This run uses the IHP SG13G2 PDK with a modified .lib file. The gates' delay, capacitance and power values were changed, so the results differ from those of the original IHP SG13G2. The other PDK files (.lef, .gds, wire RC) are unchanged.

**src/rtl/data_mem_arbiter.sv**
```systemverilog
// Two-requester round-robin arbiter in front of a single-ported data memory.
// One access outstanding at a time: IDLE -> ACCESS (ACC_CYCLES) -> RESP.
module data_mem_arbiter #(
   parameter int unsigned ACC_CYCLES = 1
) (
   input  logic        clk,
   input  logic        rst,
   input  logic        p0_valid,
   input  logic        p1_valid,
   input  logic        p0_write,
   input  logic        p1_write,
   input  logic [8:0]  p0_addr,
   input  logic [8:0]  p1_addr,
   input  logic [31:0] p0_wdata,
   input  logic [31:0] p1_wdata,
   output logic        p0_ready,
   output logic        p1_ready,
   output logic        p0_rvalid,
   output logic        p1_rvalid,
   output logic [31:0] p0_rdata,
   output logic [31:0] p1_rdata,
   output logic        p0_err,
   output logic        p1_err,
   output logic        MemRead,
   output logic        MemWrite,
   output logic [8:0]  mem_addr,
   output logic [31:0] mem_wdata,
   input  logic [31:0] mem_rdata
);

   typedef enum logic [1:0] {IDLE, ACCESS, RESP} state_t;

   localparam logic [3:0] CNT_INIT = 4'(ACC_CYCLES - 1);

   state_t      state_q, state_d;
   logic [3:0]  cnt_q, cnt_d;
   logic        owner_q, owner_d;
   logic        last_q, last_d;
   logic        write_q, write_d;
   logic        err_q, err_d;
   logic [8:0]  addr_q, addr_d;
   logic [31:0] wdata_q, wdata_d;
   logic [31:0] rdata_q, rdata_d;

   logic        idle_ok, gnt0, gnt1;
   logic        in_acc, in_resp;
   logic [8:0]  sel_addr;

   // last_q = 1 means requester 1 was served last, so requester 0 wins a tie
   assign idle_ok  = ~rst & (state_q == IDLE);
   assign gnt0     = idle_ok & p0_valid & (~p1_valid | last_q);
   assign gnt1     = idle_ok & p1_valid & ~gnt0;
   assign sel_addr = gnt1 ? p1_addr : p0_addr;

   always_comb begin
      state_d = state_q;
      cnt_d   = cnt_q;
      owner_d = owner_q;
      last_d  = last_q;
      write_d = write_q;
      err_d   = err_q;
      addr_d  = addr_q;
      wdata_d = wdata_q;
      rdata_d = rdata_q;
      unique case (state_q)
         IDLE: begin
            if (gnt0 | gnt1) begin
               owner_d = gnt1;
               write_d = gnt1 ? p1_write : p0_write;
               addr_d  = sel_addr;
               wdata_d = gnt1 ? p1_wdata : p0_wdata;
               rdata_d = '0;
               err_d   = |sel_addr[1:0];
               cnt_d   = CNT_INIT;
               state_d = (|sel_addr[1:0]) ? RESP : ACCESS;
            end
         end
         ACCESS: begin
            if (cnt_q == 4'd0) begin
               if (!write_q) rdata_d = mem_rdata;
               state_d = RESP;
            end else begin
               cnt_d = cnt_q - 4'd1;
            end
         end
         RESP: begin
            last_d  = owner_q;
            state_d = IDLE;
         end
         default: state_d = IDLE;
      endcase
   end

   always_ff @(posedge clk or posedge rst) begin
      if (rst) begin
         state_q <= IDLE;
         cnt_q   <= '0;
         owner_q <= 1'b0;
         last_q  <= 1'b1;
         write_q <= 1'b0;
         err_q   <= 1'b0;
         addr_q  <= '0;
         wdata_q <= '0;
         rdata_q <= '0;
      end else begin
         state_q <= state_d;
         cnt_q   <= cnt_d;
         owner_q <= owner_d;
         last_q  <= last_d;
         write_q <= write_d;
         err_q   <= err_d;
         addr_q  <= addr_d;
         wdata_q <= wdata_d;
         rdata_q <= rdata_d;
      end
   end

   // Strobes decode the async-reset state, so they drop the moment rst rises
   assign in_acc    = (state_q == ACCESS);
   assign in_resp   = (state_q == RESP);
   assign MemRead   = in_acc & ~write_q;
   assign MemWrite  = in_acc & write_q;
   assign mem_addr  = in_acc ? addr_q : '0;
   assign mem_wdata = in_acc ? wdata_q : '0;

   assign p0_ready  = gnt0;
   assign p1_ready  = gnt1;
   assign p0_rvalid = in_resp & ~owner_q;
   assign p1_rvalid = in_resp & owner_q;
   assign p0_err    = p0_rvalid & err_q;
   assign p1_err    = p1_rvalid & err_q;
   assign p0_rdata  = p0_rvalid ? rdata_q : '0;
   assign p1_rdata  = p1_rvalid ? rdata_q : '0;

endmodule

```
**config.mk**
```make
export PLATFORM = ihp-sg13g2
export DESIGN_NAME = data_mem_arbiter
export DESIGN_NICKNAME = d
export VERILOG_FILES = /design/src/rtl/data_mem_arbiter.sv
export SDC_FILE = /design/constraint.sdc
export NUM_CORES = 1
export LEC_CHECK = 0
export ABC_CLOCK_PERIOD_IN_PS = 2600
export BUFFER_PORTS_ARGS = -buffer_cell sg13g2_buf_2
export CAP_MARGIN = 30
export CORE_ASPECT_RATIO = 1.1
export CORE_MARGIN = 24
export CORE_UTILIZATION = 51
export CTS_CLUSTER_DIAMETER = 80
export CTS_CLUSTER_SIZE = 6
export DETAILED_ROUTE_END_ITERATION = 8
export HOLD_SLACK_MARGIN = 0.02
export LIB_FILES = /design/modified/sg13g2_stdcell_typ_1p20V_25C.lib
export PLACE_DENSITY = 0.95
export SYNTH_ARGS = -nofsm -noshare
export SYNTH_HDL_FRONTEND = slang
export SYNTH_SLANG_ARGS = --single-unit
```
**constraint.sdc**
```tcl
create_clock -name clk -period 2.6 [get_ports clk]
set_input_delay 0.13 -clock clk [delete_from_list [all_inputs] [get_ports clk]]
set_output_delay 0.13 -clock clk [all_outputs]
set_load 0.01 [all_outputs]
```
**ihp-sg13g2_excerpts/config.mk**
```make
# Excerpt of ihp-sg13g2/config.mk
# The design's config.mk overrides what is set with ?=.
export DONT_USE_CELLS += \
sg13g2_lgcp_1 \
sg13g2_sighold \
sg13g2_slgcp_1 \
sg13g2_dfrbp_2
export MIN_ROUTING_LAYER    ?= Metal2
export MAX_ROUTING_LAYER    ?= Metal5
```
**ihp-sg13g2_excerpts/tech.lef**
```lef
# Excerpt of ihp-sg13g2/lef/sg13g2_tech.lef
LAYER Metal2
  TYPE ROUTING ;
  DIRECTION VERTICAL ;
  PITCH 0.48 ;
  WIDTH 0.20 ;
END Metal2
LAYER Metal3
  TYPE ROUTING ;
  DIRECTION HORIZONTAL ;
  PITCH 0.42 ;
  WIDTH 0.20 ;
END Metal3
LAYER Metal4
  TYPE ROUTING ;
  DIRECTION VERTICAL ;
  PITCH 0.48 ;
  WIDTH 0.20 ;
END Metal4
LAYER Metal5
  TYPE ROUTING ;
  DIRECTION HORIZONTAL ;
  PITCH 0.42 ;
  WIDTH 0.20 ;
END Metal5
# Excerpt of ihp-sg13g2/lef/sg13g2_stdcell.lef
SITE CoreSite
  CLASS CORE ;
  SIZE 0.48 BY 3.78 ;
END CoreSite
```
**ihp-sg13g2_excerpts/setRC.tcl**
```tcl
# Excerpt of ihp-sg13g2/setRC.tcl
# kohm/um and pF/um, for estimates until the routed wires are extracted.
set_layer_rc -layer Metal2 -resistance 2.53519E-03 -capacitance 1.69121E-04
set_layer_rc -layer Metal3 -resistance 1.54329E-03 -capacitance 1.82832E-04
set_layer_rc -layer Metal4 -resistance 6.31424E-04 -capacitance 1.66454E-04
set_layer_rc -layer Metal5 -resistance 6.84051E-04 -capacitance 8.57431E-05
set_wire_rc -signal -resistance 2.07259E-03 -capacitance 1.73072E-04
set_wire_rc -clock -resistance 2.48603E-03 -capacitance 1.44812E-04
```
**ihp-sg13g2_excerpts/modified/cells.lib**
```liberty
/* modified .lib: these are not the original PDK's values */
/* An excerpt, not the whole library; the values are the modified ones that the flow read. It holds,
   for a selection of cell families, the type with the most instances after synthesis of run 1. It
   also covers part of the worst setup path after synthesis of run 1. Some of that path's arcs have
   their delay table, with only the index points near the path's slews and loads. Of an arc's
   conditions, only those that set its delay on the path are kept. The other tables are samples, cut
   to their first index points. Other cells, attributes and tables are omitted. */
/* /design/modified/sg13g2_stdcell_typ_1p20V_25C.lib (modified) */
library (sg13g2_stdcell_typ_1p20V_25C) {
  delay_model : table_lookup;
  capacitive_load_unit (1,pf);
  leakage_power_unit : "1pW";
  time_unit : "1ns";
  voltage_unit : "1V";
  nom_voltage : 1.2;
  power_lut_template (POWER_7x7ds1) {
    variable_1 : input_transition_time;
    variable_2 : total_output_net_capacitance;
  }
  lu_table_template (TIMING_DELAY_7x7ds1) {
    variable_1 : input_net_transition;
    variable_2 : total_output_net_capacitance;
  }
  power_lut_template (passive_POWER_7x1ds1) {
    variable_1 : input_transition_time;
  }
  cell (sg13g2_a21o_1) {
    area : 12.7008;
    pin (X) {
      direction : "output";
      function : "((A1*A2)+B1)";
      max_capacitance : 0.3;
      timing () {
        related_pin : "B1";
        timing_sense : positive_unate;
        timing_type : combinational;
        when : "(A1 * !A2)";
        cell_rise (TIMING_DELAY_7x7ds1) {
          index_1 ("0.0186, 0.0966, 0.174");
          index_2 ("0.001, 0.0234, 0.039");
          values ( \
            "0.0407283, 0.0917701, 0.12509", \
            "0.0669504, 0.119194, 0.152617", \
            "0.083314, 0.137354, 0.170791" \
          );
        }
      }
    }
    pin (A1) {
      direction : "input";
      capacitance : 0.00309804;
      rise_capacitance : 0.00308938;
      fall_capacitance : 0.00310672;
    }
    pin (A2) {
      direction : "input";
      capacitance : 0.00320037;
      rise_capacitance : 0.00325058;
      fall_capacitance : 0.00315014;
    }
    pin (B1) {
      direction : "input";
      capacitance : 0.00300006;
      rise_capacitance : 0.00307339;
      fall_capacitance : 0.00292673;
    }
  }
  cell (sg13g2_a22oi_1) {
    area : 10.8486;
    cell_leakage_power : 52.7687;
    pin (Y) {
      direction : "output";
      function : "!((A1*A2)+(B1*B2))";
      max_capacitance : 0.3;
      internal_power () {
        related_pin : "B2";
        rise_power (POWER_7x7ds1) {
          index_1 ("0.0186, 0.0966, 0.174");
          index_2 ("0.001, 0.0234, 0.039");
          values ( \
            "0.0025071, 0.00274384, 0.00273242", \
            "0.00225054, 0.00252477, 0.00258331", \
            "0.00230132, 0.00250596, 0.0024977" \
          );
        }
      }
    }
    pin (A1) {
      direction : "input";
      capacitance : 0.00353812;
      rise_capacitance : 0.00351185;
      fall_capacitance : 0.00356438;
    }
    pin (A2) {
      direction : "input";
      capacitance : 0.00352909;
      rise_capacitance : 0.00358765;
      fall_capacitance : 0.00347054;
    }
    pin (B1) {
      direction : "input";
      capacitance : 0.00346317;
      rise_capacitance : 0.00361956;
      fall_capacitance : 0.0033068;
    }
    pin (B2) {
      direction : "input";
      capacitance : 0.00343754;
      rise_capacitance : 0.00350982;
      fall_capacitance : 0.00336528;
    }
  }
  cell (sg13g2_and2_1) {
    area : 9.072;
    cell_leakage_power : 74.3094;
    pin (X) {
      direction : "output";
      function : "(A*B)";
      max_capacitance : 0.3;
      timing () {
        related_pin : "B";
        timing_sense : positive_unate;
        timing_type : combinational;
        cell_rise (TIMING_DELAY_7x7ds1) {
          index_1 ("0.0186, 0.0966");
          index_2 ("0.001, 0.0234");
          values ( \
            "0.0857459, 0.169045", \
            "0.123156, 0.207411" \
          );
        }
      }
      internal_power () {
        related_pin : "B";
        rise_power (POWER_7x7ds1) {
          index_1 ("0.0186, 0.0966, 0.174");
          index_2 ("0.001, 0.0234");
          values ( \
            "0.00429099, 0.004512", \
            "0.00415561, 0.00435345", \
            "0.00413095, 0.00429587" \
          );
        }
      }
    }
    pin (A) {
      direction : "input";
      capacitance : 0.00340703;
      rise_capacitance : 0.00340946;
      fall_capacitance : 0.00340459;
    }
    pin (B) {
      direction : "input";
      capacitance : 0.0033984;
      rise_capacitance : 0.00346993;
      fall_capacitance : 0.00332687;
    }
  }
  cell (sg13g2_buf_1) {
    area : 7.2576;
    cell_leakage_power : 83.8409;
    pin (X) {
      direction : "output";
      function : "A";
      max_capacitance : 0.3;
    }
    pin (A) {
      direction : "input";
      capacitance : 0.00242183;
      rise_capacitance : 0.00245322;
      fall_capacitance : 0.00239043;
    }
  }
  cell (sg13g2_buf_4) {
    area : 14.5152;
    pin (X) {
      direction : "output";
      function : "A";
      max_capacitance : 1.2;
      timing () {
        related_pin : "A";
        timing_sense : positive_unate;
        timing_type : combinational;
        cell_fall (TIMING_DELAY_7x7ds1) {
          index_1 ("0.0186, 0.0966");
          index_2 ("0.001, 0.0936");
          values ( \
            "0.0674402, 0.136778", \
            "0.107833, 0.178259" \
          );
        }
      }
    }
    pin (A) {
      direction : "input";
      capacitance : 0.0039613;
      rise_capacitance : 0.00412934;
      fall_capacitance : 0.00379327;
    }
  }
  cell (sg13g2_buf_8) {
    area : 23.5872;
    pin (X) {
      direction : "output";
      function : "A";
      max_capacitance : 2.4;
      timing () {
        related_pin : "A";
        timing_sense : positive_unate;
        timing_type : combinational;
        cell_fall (TIMING_DELAY_7x7ds1) {
          index_1 ("0.0186, 0.0966, 0.174");
          index_2 ("0.001, 0.1872");
          values ( \
            "0.0680841, 0.138871", \
            "0.108214, 0.180307", \
            "0.134932, 0.209362" \
          );
        }
      }
    }
    pin (A) {
      direction : "input";
      capacitance : 0.00916538;
      rise_capacitance : 0.00931847;
      fall_capacitance : 0.00901231;
    }
  }
  cell (sg13g2_dfrbpq_1) {
    area : 48.9888;
    cell_leakage_power : 352.256;
    pin (Q) {
      direction : "output";
      function : "IQ";
      max_capacitance : 0.3;
      timing () {
        related_pin : "CLK";
        timing_sense : non_unate;
        timing_type : rising_edge;
        cell_fall (TIMING_DELAY_7x7ds1) {
          index_1 ("0.0186, 0.0966, 0.174");
          index_2 ("0.001, 0.0234");
          values ( \
            "0.138857, 0.188206", \
            "0.172705, 0.222168", \
            "0.195459, 0.244896" \
          );
        }
      }
    }
    pin (CLK) {
      direction : "input";
      capacitance : 0.00301895;
      rise_capacitance : 0.00323659;
      fall_capacitance : 0.00276504;
      internal_power () {
        rise_power (passive_POWER_7x1ds1) {
          index_1 ("0.0186, 0.0966");
          values ( \
            "0.00950025, 0.00916803" \
          );
        }
      }
    }
    pin (D) {
      direction : "input";
      capacitance : 0.00154739;
      rise_capacitance : 0.00153639;
      fall_capacitance : 0.00155839;
    }
    pin (RESET_B) {
      direction : "input";
      capacitance : 0.00554446;
      rise_capacitance : 0.00555528;
      fall_capacitance : 0.00553543;
    }
    ff (IQ,IQN) {
      clear : "RESET_B'";
      clocked_on : "CLK";
      next_state : "D";
    }
  }
  cell (sg13g2_inv_1) {
    area : 5.4432;
    cell_leakage_power : 21.4211;
    pin (Y) {
      direction : "output";
      function : "!(A)";
      max_capacitance : 0.3;
      timing () {
        related_pin : "A";
        timing_sense : negative_unate;
        timing_type : combinational;
        cell_rise (TIMING_DELAY_7x7ds1) {
          index_1 ("0.0186, 0.0966");
          index_2 ("0.001, 0.0234, 0.039");
          values ( \
            "0.0168631, 0.0696155, 0.105072", \
            "0.0326634, 0.104451, 0.14132" \
          );
        }
      }
    }
    pin (A) {
      direction : "input";
      capacitance : 0.00344094;
      rise_capacitance : 0.00350304;
      fall_capacitance : 0.00337885;
    }
  }
  cell (sg13g2_mux2_1) {
    area : 18.144;
    cell_leakage_power : 177.364;
    pin (X) {
      direction : "output";
      function : "(!S*A0)+(S*A1)";
      max_capacitance : 0.3;
      timing () {
        related_pin : "A0";
        timing_sense : positive_unate;
        timing_type : combinational;
        cell_rise (TIMING_DELAY_7x7ds1) {
          index_1 ("0.0186, 0.0966");
          index_2 ("0.001, 0.0234");
          values ( \
            "0.0863164, 0.163473", \
            "0.125117, 0.202637" \
          );
        }
      }
    }
    pin (A0) {
      direction : "input";
      capacitance : 0.00397619;
      rise_capacitance : 0.0040369;
      fall_capacitance : 0.00391545;
    }
    pin (A1) {
      direction : "input";
      capacitance : 0.00412499;
      rise_capacitance : 0.00418547;
      fall_capacitance : 0.00406452;
    }
    pin (S) {
      direction : "input";
      capacitance : 0.00722194;
      rise_capacitance : 0.00728812;
      fall_capacitance : 0.00715576;
    }
  }
  cell (sg13g2_nand2b_1) {
    area : 9.072;
    cell_leakage_power : 50.161;
    pin (Y) {
      direction : "output";
      function : "!(!A_N*B)";
      max_capacitance : 0.3;
      timing () {
        related_pin : "A_N";
        timing_sense : positive_unate;
        timing_type : combinational;
        cell_rise (TIMING_DELAY_7x7ds1) {
          index_1 ("0.0186, 0.0966");
          index_2 ("0.001, 0.0234, 0.039");
          values ( \
            "0.0427137, 0.0964017, 0.132089", \
            "0.0700617, 0.124218, 0.160058" \
          );
        }
      }
    }
    pin (A_N) {
      direction : "input";
      capacitance : 0.00338569;
      rise_capacitance : 0.00343087;
      fall_capacitance : 0.00334051;
    }
    pin (B) {
      direction : "input";
      capacitance : 0.00456831;
      rise_capacitance : 0.004747;
      fall_capacitance : 0.00438963;
    }
  }
  cell (sg13g2_nor2_1) {
    area : 7.2576;
    cell_leakage_power : 61.3634;
    pin (Y) {
      direction : "output";
      function : "!(A+B)";
      max_capacitance : 0.3;
    }
    pin (A) {
      direction : "input";
      capacitance : 0.00352719;
      rise_capacitance : 0.00349413;
      fall_capacitance : 0.00356025;
    }
    pin (B) {
      direction : "input";
      capacitance : 0.00338611;
      rise_capacitance : 0.00347161;
      fall_capacitance : 0.00330059;
    }
  }
  cell (sg13g2_nor3_2) {
    area : 16.3296;
    pin (Y) {
      direction : "output";
      function : "!(A+B+C)";
      max_capacitance : 0.6;
      timing () {
        related_pin : "C";
        timing_sense : negative_unate;
        timing_type : combinational;
        cell_rise (TIMING_DELAY_7x7ds1) {
          index_1 ("0.0186, 0.0966");
          index_2 ("0.001, 0.0468");
          values ( \
            "0.0629651, 0.344795", \
            "0.0945573, 0.384661" \
          );
        }
      }
    }
    pin (A) {
      direction : "input";
      capacitance : 0.00668124;
      rise_capacitance : 0.00660494;
      fall_capacitance : 0.00675755;
    }
    pin (B) {
      direction : "input";
      capacitance : 0.00667209;
      rise_capacitance : 0.00667017;
      fall_capacitance : 0.00667399;
    }
    pin (C) {
      direction : "input";
      capacitance : 0.00646335;
      rise_capacitance : 0.00666205;
      fall_capacitance : 0.00626463;
    }
  }
  cell (sg13g2_o21ai_1) {
    area : 9.072;
    cell_leakage_power : 74.7176;
    pin (Y) {
      direction : "output";
      function : "!((A1+A2)*B1)";
      max_capacitance : 0.3;
      timing () {
        related_pin : "A1";
        timing_sense : negative_unate;
        timing_type : combinational;
        cell_rise (TIMING_DELAY_7x7ds1) {
          index_1 ("0.0186, 0.0966, 0.174");
          index_2 ("0.001, 0.0234");
          values ( \
            "0.051468, 0.172193", \
            "0.0734182, 0.197145", \
            "0.0876907, 0.218499" \
          );
        }
      }
    }
    pin (A1) {
      direction : "input";
      capacitance : 0.00431558;
      rise_capacitance : 0.00443415;
      fall_capacitance : 0.00419702;
    }
    pin (A2) {
      direction : "input";
      capacitance : 0.00427597;
      rise_capacitance : 0.00451525;
      fall_capacitance : 0.00403668;
    }
    pin (B1) {
      direction : "input";
      capacitance : 0.00410833;
      rise_capacitance : 0.00422351;
      fall_capacitance : 0.00399314;
    }
  }
  cell (sg13g2_or2_1) {
    area : 9.072;
    cell_leakage_power : 68.937;
    pin (X) {
      direction : "output";
      function : "(A+B)";
      max_capacitance : 0.3;
    }
    pin (A) {
      direction : "input";
      capacitance : 0.00293781;
      rise_capacitance : 0.00292657;
      fall_capacitance : 0.00294905;
    }
    pin (B) {
      direction : "input";
      capacitance : 0.00273357;
      rise_capacitance : 0.00279526;
      fall_capacitance : 0.00267187;
    }
  }
  cell (sg13g2_or4_1) {
    area : 14.5152;
    pin (X) {
      direction : "output";
      function : "(A+B+C+D)";
      max_capacitance : 0.3;
      timing () {
        related_pin : "A";
        timing_sense : positive_unate;
        timing_type : combinational;
        cell_fall (TIMING_DELAY_7x7ds1) {
          index_1 ("0.0186, 0.0966");
          index_2 ("0.001, 0.0234, 0.039");
          values ( \
            "0.141607, 0.207702, 0.23891", \
            "0.161508, 0.227587, 0.259341" \
          );
        }
      }
    }
    pin (A) {
      direction : "input";
      capacitance : 0.00307954;
      rise_capacitance : 0.00309521;
      fall_capacitance : 0.00306387;
    }
    pin (B) {
      direction : "input";
      capacitance : 0.00297161;
      rise_capacitance : 0.00301338;
      fall_capacitance : 0.00292985;
    }
    pin (C) {
      direction : "input";
      capacitance : 0.00293262;
      rise_capacitance : 0.00299329;
      fall_capacitance : 0.00287197;
    }
    pin (D) {
      direction : "input";
      capacitance : 0.00283493;
      rise_capacitance : 0.00295902;
      fall_capacitance : 0.00271083;
    }
  }
}
```
The following results are with the modified .lib, not the original.
# Use of the excerpt's cells after synthesis of run 1
# synth_cells_by_type
lib_cell	n	total_area_um2
and2_1	140	1270.1
dfrbpq_1	83	4066.1
o21ai_1	46	417.3
inv_1	45	244.9
a22oi_1	40	433.9
a21o_1	35	444.5
buf_1	21	152.4
buf_4	7	101.6
mux2_1	6	108.9
nor2_1	6	43.5
buf_8	4	94.3
nand2b_1	3	27.2
nor3_2	2	32.7
or2_1	2	18.1
or4_1	1	14.5
other types (10)	21	205.0
all cells	462	7675.2

# Cell delays on the worst setup path before layout of run 1
# Ideal clock, no wire load.
# synth_path_start
kind	register -> register
launch_clk_at_ns	0.0000
# synth_arcs
lib_cell	arc	edges	in_slew_ns	load_pF	cell_delay_ns
dfrbpq_1	CLK->Q	rise->fall	0.0000	0.0090	0.1484
buf_8	A->X	fall->fall	0.0337	0.0305	0.0871
or4_1	A->X	fall->fall	0.0296	0.0038	0.1527
buf_4	A->X	fall->fall	0.0339	0.0170	0.0874
nor3_2	C->Y	fall->rise	0.0308	0.0349	0.2774
buf_8	A->X	rise->rise	0.3420	0.0347	0.1841
and2_1	B->X	rise->rise	0.0483	0.0031	0.1078
a21o_1	B1->X	rise->rise	0.0332	0.0015	0.0468
# synth_path_end
arrival_ns	1.0917
t_required_ns	2.4965
setup_slack_ns	1.4048

The following results are with the modified .lib, not the original.
==> results.py, run 1 <==
metrics = {
    "status": {
        "status": "finished, violations left",
        "violations": "fanout limit",
    },
    "final_layout": {
        "num-fill-cells": 425,
        "areaGrowthSynthToFinish_pct": 57.6,
        "nets": 964,
        "diodes": 0,
        "drive_above_1_share": 0.298,
        "finalNonFillerCells": 855,
    },
    "detailed_routing": {
        "first_iter_violations": 504,
        "wirelength_um": 29200,
        "ant_nets": 0,
        "wl_metal2_um": 14200,
        "route.detailed.drc": 0,
        "dr_wl_metal3_um": 12500,
        "metal4_wirelength_um": 2530,
        "num_vias": 5287,
        "wire_per_inst_um": 34.2,
        "viasPerCell": 6.18,
        "firstDrtPassIters": 4,
    },
    "synth": {
        "yosysUniqueCellTypes": 25,
        "synth-seq-area-share": 0.530,
        "synth.area.mux_share": 0.0142,
        "yosys_warnings": 1,
        "syn_nets": 582,
        "netlist_instances": 462,
        "postSynthAreaPerCell_sq_um": 16.6,
        "synth_compound_area_frac": 0.170,
        "synth_top_cell_by_area": "dfrbpq_1",
        "synth-seq-cells": 83,
        "synth_xor_area_frac": 0,
        "synth_comb_area_leader": "simple AND/OR/NAND/NOR gates",
        "yosys.area_share.simple": 0.203,
        "syn_area_sq_um": 7680,
        "synth.top_cell.area_share": 0.530,
        "synthTopCellsByArea": "dfrbpq_1 53%, and2_1 17%, a21o_1 5.8%",
    },
    "worst_setup_path": {
        "r2r_slack_ns": 0.20,
        "arrival_ns": 2.67,
        "ff2ff_path_depth": 8,
        "required_ns": 2.86,
        "startpoint_type": "flip-flop",
        "end_kind": "flip-flop",
        "r2r-end": "wdata_q[15]$_DFFE_PP0P_",
        "r2r-start": "state_q[0]$_DFFE_PP0P_",
        "crit_type": "reg -> reg",
        "cp-startpoint": "state_q[0]$_DFFE_PP0P_",
        "critical_path.endpoint": "wdata_q[15]$_DFFE_PP0P_",
        "critPathMaxFanout": 8,
    },
    "floorplan": {
        "rows": 33,
        "die_y_um": 177,
        "initial_core_util": 0.528,
        "taps": 0,
        "dieWidth_um": 165,
        "ios": 233,
        "die_area_sq_um": 29100,
        "core-area_sq_um": 14500,
    },
    "power_and_ir_drop": {
        "p_leak_nw": 182,
        "cellPowerDensity_nw_per_um2": 279,
        "vdd.ir_drop.worst_mv": 3.56,
        "p_total_w": 0.00338,
    },
    "cts": {
        "cts-buffers-inserted": 17,
        "cts.reportedPaths.clkPinSlew_ns": 0.04,
        "clock_sinks": 83,
        "root_buffer": "buf_4",
        "cts_tree": "built",
        "h-tree-depth": 4,
        "cts_hold_buf": 113,
        "clk-insertion-delay-late_ns": 0.37,
        "cts_setup_buffers": 0,
        "post_cts_resize_count": 0,
        "clock_path_buffers": 2,
    },
    "worst_hold_path": {
        "hold_class": "in -> async",
    },
    "timing": {
        "hold_viol_final": 0,
        "drv_fanout": 1,
        "period_share": 0.924,
        "fmax_mhz": 416,
        "report.final.slew_viol_count": 0,
        "slew_headroom": 0.841,
        "finalSetupViolations": 0,
        "worst_clock_skew_ns": 0.00639,
        "tightest_slew_ns": 0.399,
        "grt_setup_unrepaired": "false",
        "finalSetupTns_ns": 0,
        "setup_slack_ns": 0.197,
        "min_period_ns": 2.40,
    },
    "placement": {
        "gp_congestion": 0.626,
        "dp_slack_ns": 0.748,
        "dp_hpwl_um": 18500,
        "dp_cells": 712,
        "port_buffers": 232,
    },
    "global_routing": {
        "antenna_found_initial": 0,
        "grt_first_pass_wirelength_um": 42400,
        "globalRouteOverflowTotal": 0,
        "track_usage": 0.133,
        "grt_pass1_vias": 5237,
        "grt_max_degree": 17,
    },
    "flow_run": {
        "cap_violations": 0,
    },
}
[worst max-delay path: stages, from the launching register on]
cell           delay (ns)
dfrbpq_1             0.20
nor3_2               0.24
nor2b_1              0.45
buf_1                0.25
nand2b_2             0.17
buf_1                0.21
buf_1                0.23
o21ai_1              0.11
dlygate4sd3_1        0.43
[cells in the mapped netlist]
master / n
nand2_1: 3
a22oi_1: 40
nor2b_1: 2
or2_1: 2
nor2_1: 6
mux2_1: 6
buf_1: 21
nand3_1: 2
nand2b_1: 3
or4_1: 1
buf_2: 5
nor2_2: 1
dfrbpq_1: 83
o21ai_1: 46
inv_1: 45
and3_1: 1
a21o_1: 35
nor3_2: 2
nor3_1: 2
a21oi_1: 1
buf_8: 4
and2_1: 140
nor4_1: 2
nand2b_2: 2
buf_4: 7
[sequential cells by signal (all words and copies together), names as in the netlist]
signal / flops
owner_q: 1
write_q: 1
cnt_q: 4
last_q: 1
wdata_q: 32
state_q: 2
err_q: 1
rdata_q: 32
addr_q: 9
[cell usage in the layout (no fill, tap or decap), drive strengths merged]
| cell type | count |
|---|---|
| a21o | 35 |
| nand2 | 3 |
| nor3 | 4 |
| nor2b | 2 |
| nor2 | 7 |
| or2 | 2 |
| or4 | 1 |
| buf | 304 |
| dfrbpq | 83 |
| a21oi | 1 |
| inv | 58 |
| dlygate4sd3 | 113 |
| a22oi | 40 |
| o21ai | 46 |
| mux2 | 6 |
| and3 | 1 |
| and2 | 140 |
| nor4 | 2 |
| nand3 | 2 |
| nand2b | 5 |
[logic make-up after synthesis]
| family | count (synthesis) |
|---|---|
| buf+inv | 82 |
| flops | 83 |
| mux | 6 |
| compound gates | 122 |
| simple gates | 169 |
[per-layer routing]
layer	part of all wire	global-route usage	vias up
Metal3	0.43	0.193	387
Metal2	0.49	0.340	2539
Metal4	0.086	0.0148	2
Metal5	0	0	-
Metal1	-	-	2359
[per-stage QoR]
step	hold slack [ns]	cell area [sq um]	util
3_3_place_gp	0.264	9790	0.673
3_5_place_dp	0.261	9790	0.673
4_1_cts	0.0552	12100	0.831
2_1_floorplan	0.223	7680	-
5_1_grt	0.0491	12100	0.831
6_report	0.0572	12100	0.831
[power breakdown]
part / switching (W) / total (W) / internal, W
Combinational: 0.000397 / 0.000719 / 0.000322
Sequential: 0.000168 / 0.00200 / 0.00183
Clock: 0.000379 / 0.000663 / 0.000284
[final cells by class]
class,count,area [sq um],area share
Timing Repair Buffer,400,4350,0.360
Sequential cell,83,4070,0.336
Multi-Input combinational cell,297,2970,0.246
Clock buffer,17,392,0.0324
Inverter,45,245,0.0202
Clock inverter,13,70.8,0.00585
[worst min-delay path by stage]
stage,startpoint,cells after the start,to
after global placement,last_q$_DFFE_PP1P_,1,last_q$_DFFE_PP1P_
after global routing,rst,2,state_q[0]$_DFFE_PP0P_
after floorplan,p0_addr[2],2,addr_q[2]$_DFFE_PP0P_
final,rst,2,addr_q[0]$_DFFE_PP0P_
after CTS,rst,2,addr_q[0]$_DFFE_PP0P_
after detailed placement,last_q$_DFFE_PP1P_,1,last_q$_DFFE_PP1P_
No activity file was read; power rests on OpenSTA's default activity.
==> run 2, diff against run 1 <==
==> constraint.sdc (replaced) <==
create_clock -name clk -period 2.6 [get_ports clk]
set_input_delay 0.52 -clock clk [delete_from_list [all_inputs] [get_ports clk]]
set_output_delay 0.52 -clock clk [all_outputs]
set_load 0.01 [all_outputs]
The following results are with the modified .lib, not the original.
==> results.py, run 2 (synthesis gave the netlist of run 1 again) <==
metrics = {
    "final_layout": {
        "finalNonFillerCells": 747,
        "diodes": 0,
        "drive_above_1_share": 0.344,
        "nets": 856,
        "regArea_sq_um": 4070,
        "multi_input_area_sq_um": 2970,
        "largest_registers": "rdata_q: 32 flops, wdata_q: 32 flops, addr_q: 9 flops",
        "areaGrowthSynthToFinish_pct": 34.1,
        "num-fill-cells": 631,
        "final_cell_mix": "235 x buf_2, 140 x and2_1, 83 x dfrbpq_1, 58 x inv_1, 57 x buf_1",
        "final_common_cell": "buf_2",
    },
    "cts": {
        "cts-buffers-inserted": 17,
        "cts_setup_buffers": 0,
        "cts.reportedPaths.clkPinSlew_ns": 0.04,
        "clk-insertion-delay-late_ns": 0.37,
        "root_buffer": "buf_4",
        "clock_sinks": 83,
        "clock_path_buffers": 2,
        "post_cts_resize_count": 0,
        "h-tree-depth": 4,
        "cts_tree": "built",
        "cts_hold_buf": 0,
    },
    "timing": {
        "min_period_ns": 2.42,
        "finalSetupViolations": 0,
        "tightest_slew_ns": 0.521,
        "fmax_mhz": 413,
        "slew_headroom": 0.792,
        "report.final.slew_viol_count": 0,
        "period_share": 0.931,
        "worst_clock_skew_ns": 0.00494,
        "grt_setup_unrepaired": "false",
        "finalSetupTns_ns": 0,
        "drv_fanout": 1,
        "hold_viol_final": 0,
    },
    "floorplan": {
        "core-area_sq_um": 14500,
        "initial_core_util": 0.528,
        "die_area_sq_um": 29100,
        "taps": 0,
        "dieWidth_um": 165,
        "ios": 233,
        "die_y_um": 177,
        "rows": 33,
    },
    "power_and_ir_drop": {
        "p_leak_nw": 197,
        "cellPowerDensity_nw_per_um2": 300,
        "vdd.ir_drop.worst_mv": 4.58,
    },
    "worst_setup_path": {
        "path_cells": "nor2b_1 > buf_1 > buf_1 > and2_1 > buf_2",
        "path_common_cell": "buf_1",
        "required_ns": 2.08,
        "startpoint_type": "flip-flop",
        "cpPeakStageDelay_ns": 0.50,
        "critPathTopFamily": "simple AND/OR/NAND/NOR gates",
        "end_kind": "output port",
        "worst_path_max_delay_cell": "nor2b_1",
        "crit_type": "reg -> out",
        "arrival_ns": 1.90,
        "crit_buf_inv": 3,
        "critPathMaxFanout": 8,
    },
    "detailed_routing": {
        "wl_metal2_um": 10400,
        "route.detailed.drc": 0,
        "wire_per_inst_um": 29.8,
        "num_vias": 4342,
        "first_iter_violations": 230,
        "firstDrtPassIters": 5,
        "metal4_wirelength_um": 844,
        "wirelength_um": 22300,
        "viasPerCell": 5.81,
        "ant_nets": 0,
        "dr_wl_metal3_um": 11000,
    },
    "global_routing": {
        "grt_first_pass_wirelength_um": 32300,
        "grt_pass1_vias": 4431,
        "track_usage": 0.100,
        "globalRouteOverflowTotal": 0,
        "grt_max_degree": 17,
        "antenna_found_initial": 0,
    },
    "status": {
        "violations": "fanout limit",
        "status": "finished, violations left",
    },
    "worst_hold_path": {
        "hold_class": "reg -> reg",
    },
    "placement": {
        "dp_hpwl_um": 18700,
        "gp_congestion": 0.607,
        "dp_cells": 717,
        "port_buffers": 232,
    },
    "flow_run": {
        "cap_violations": 0,
    },
}
==> run 2: layout make-up <==
class / instances / area share
multi-input combinational: 297 / 0.289
inverter: 45 / 0.0238
clock buffer: 17 / 0.0381
sequential: 83 / 0.395
clock inverter: 13 / 0.00688
timing repair buffer: 292 / 0.247
==> run 2: path summary, 6_finish.rpt <==
| path | slack [ns] | endpoint | startpoint | depth (start not counted) |
|---|---|---|---|---|
| min in group asynchronous | 0.46 | addr_q[0]$_DFFE_PP0P_ | rst | 2 |
| hold / removal | 0.27 | last_q$_DFFE_PP1P_ | last_q$_DFFE_PP1P_ | 1 |
| hold reg to reg | 0.27 | last_q$_DFFE_PP1P_ | last_q$_DFFE_PP1P_ | 1 |
| setup / recovery | 0.18 | mem_wdata[25] | state_q[0]$_DFFE_PP0P_ | 5 |
| setup reg to reg | 0.71 | wdata_q[12]$_DFFE_PP0P_ | state_q[0]$_DFFE_PP0P_ | 7 |
| max in group asynchronous | 1.43 | rdata_q[28]$_DFFE_PP0P_ | rst | 5 |
==> run 2: metrics by stage <==
step | total power (W) | util | hold WS (ns) | worst slack, ns | cell area, sq um
global placement | 0.00241 | 0.676 | 0.266 | 0.492 | 9830
detailed placement | 0.00245 | 0.676 | 0.266 | 0.379 | 9830
floorplan | 0.00224 | - | 0.251 | 0.628 | 7680
CTS | 0.00309 | 0.707 | 0.277 | 0.202 | 10300
finish | 0.00308 | 0.707 | 0.274 | 0.179 | 10300
global route | 0.00322 | 0.707 | 0.265 | 0.0356 | 10300
==> run 2: metal layers <==
metal | vias to the layer above | share of wire | global-route usage
Metal5 | - | 0 | 0
Metal4 | 0 | 0.038 | 0.00231
Metal3 | 153 | 0.50 | 0.171
Metal2 | 2048 | 0.47 | 0.234
Metal1 | 2141 | - | -
==> run 2: power breakdown <==
group | internal [W] | switching [W] | total [W]
clock network | 0.000284 | 0.000357 | 0.000641
logic | 0.000160 | 0.000307 | 0.000467
registers | 0.00183 | 0.000145 | 0.00198
total | 0.00228 | 0.000809 | 0.00308
==> run 2: worst register-to-register path: cells and delay by family, from the launching register on <==
kind / cells / stage delay [ns]
compound gates: 1 / 0.11
buf+inv: 3 / 0.61
flops: 1 / 0.20
simple gates: 3 / 0.84
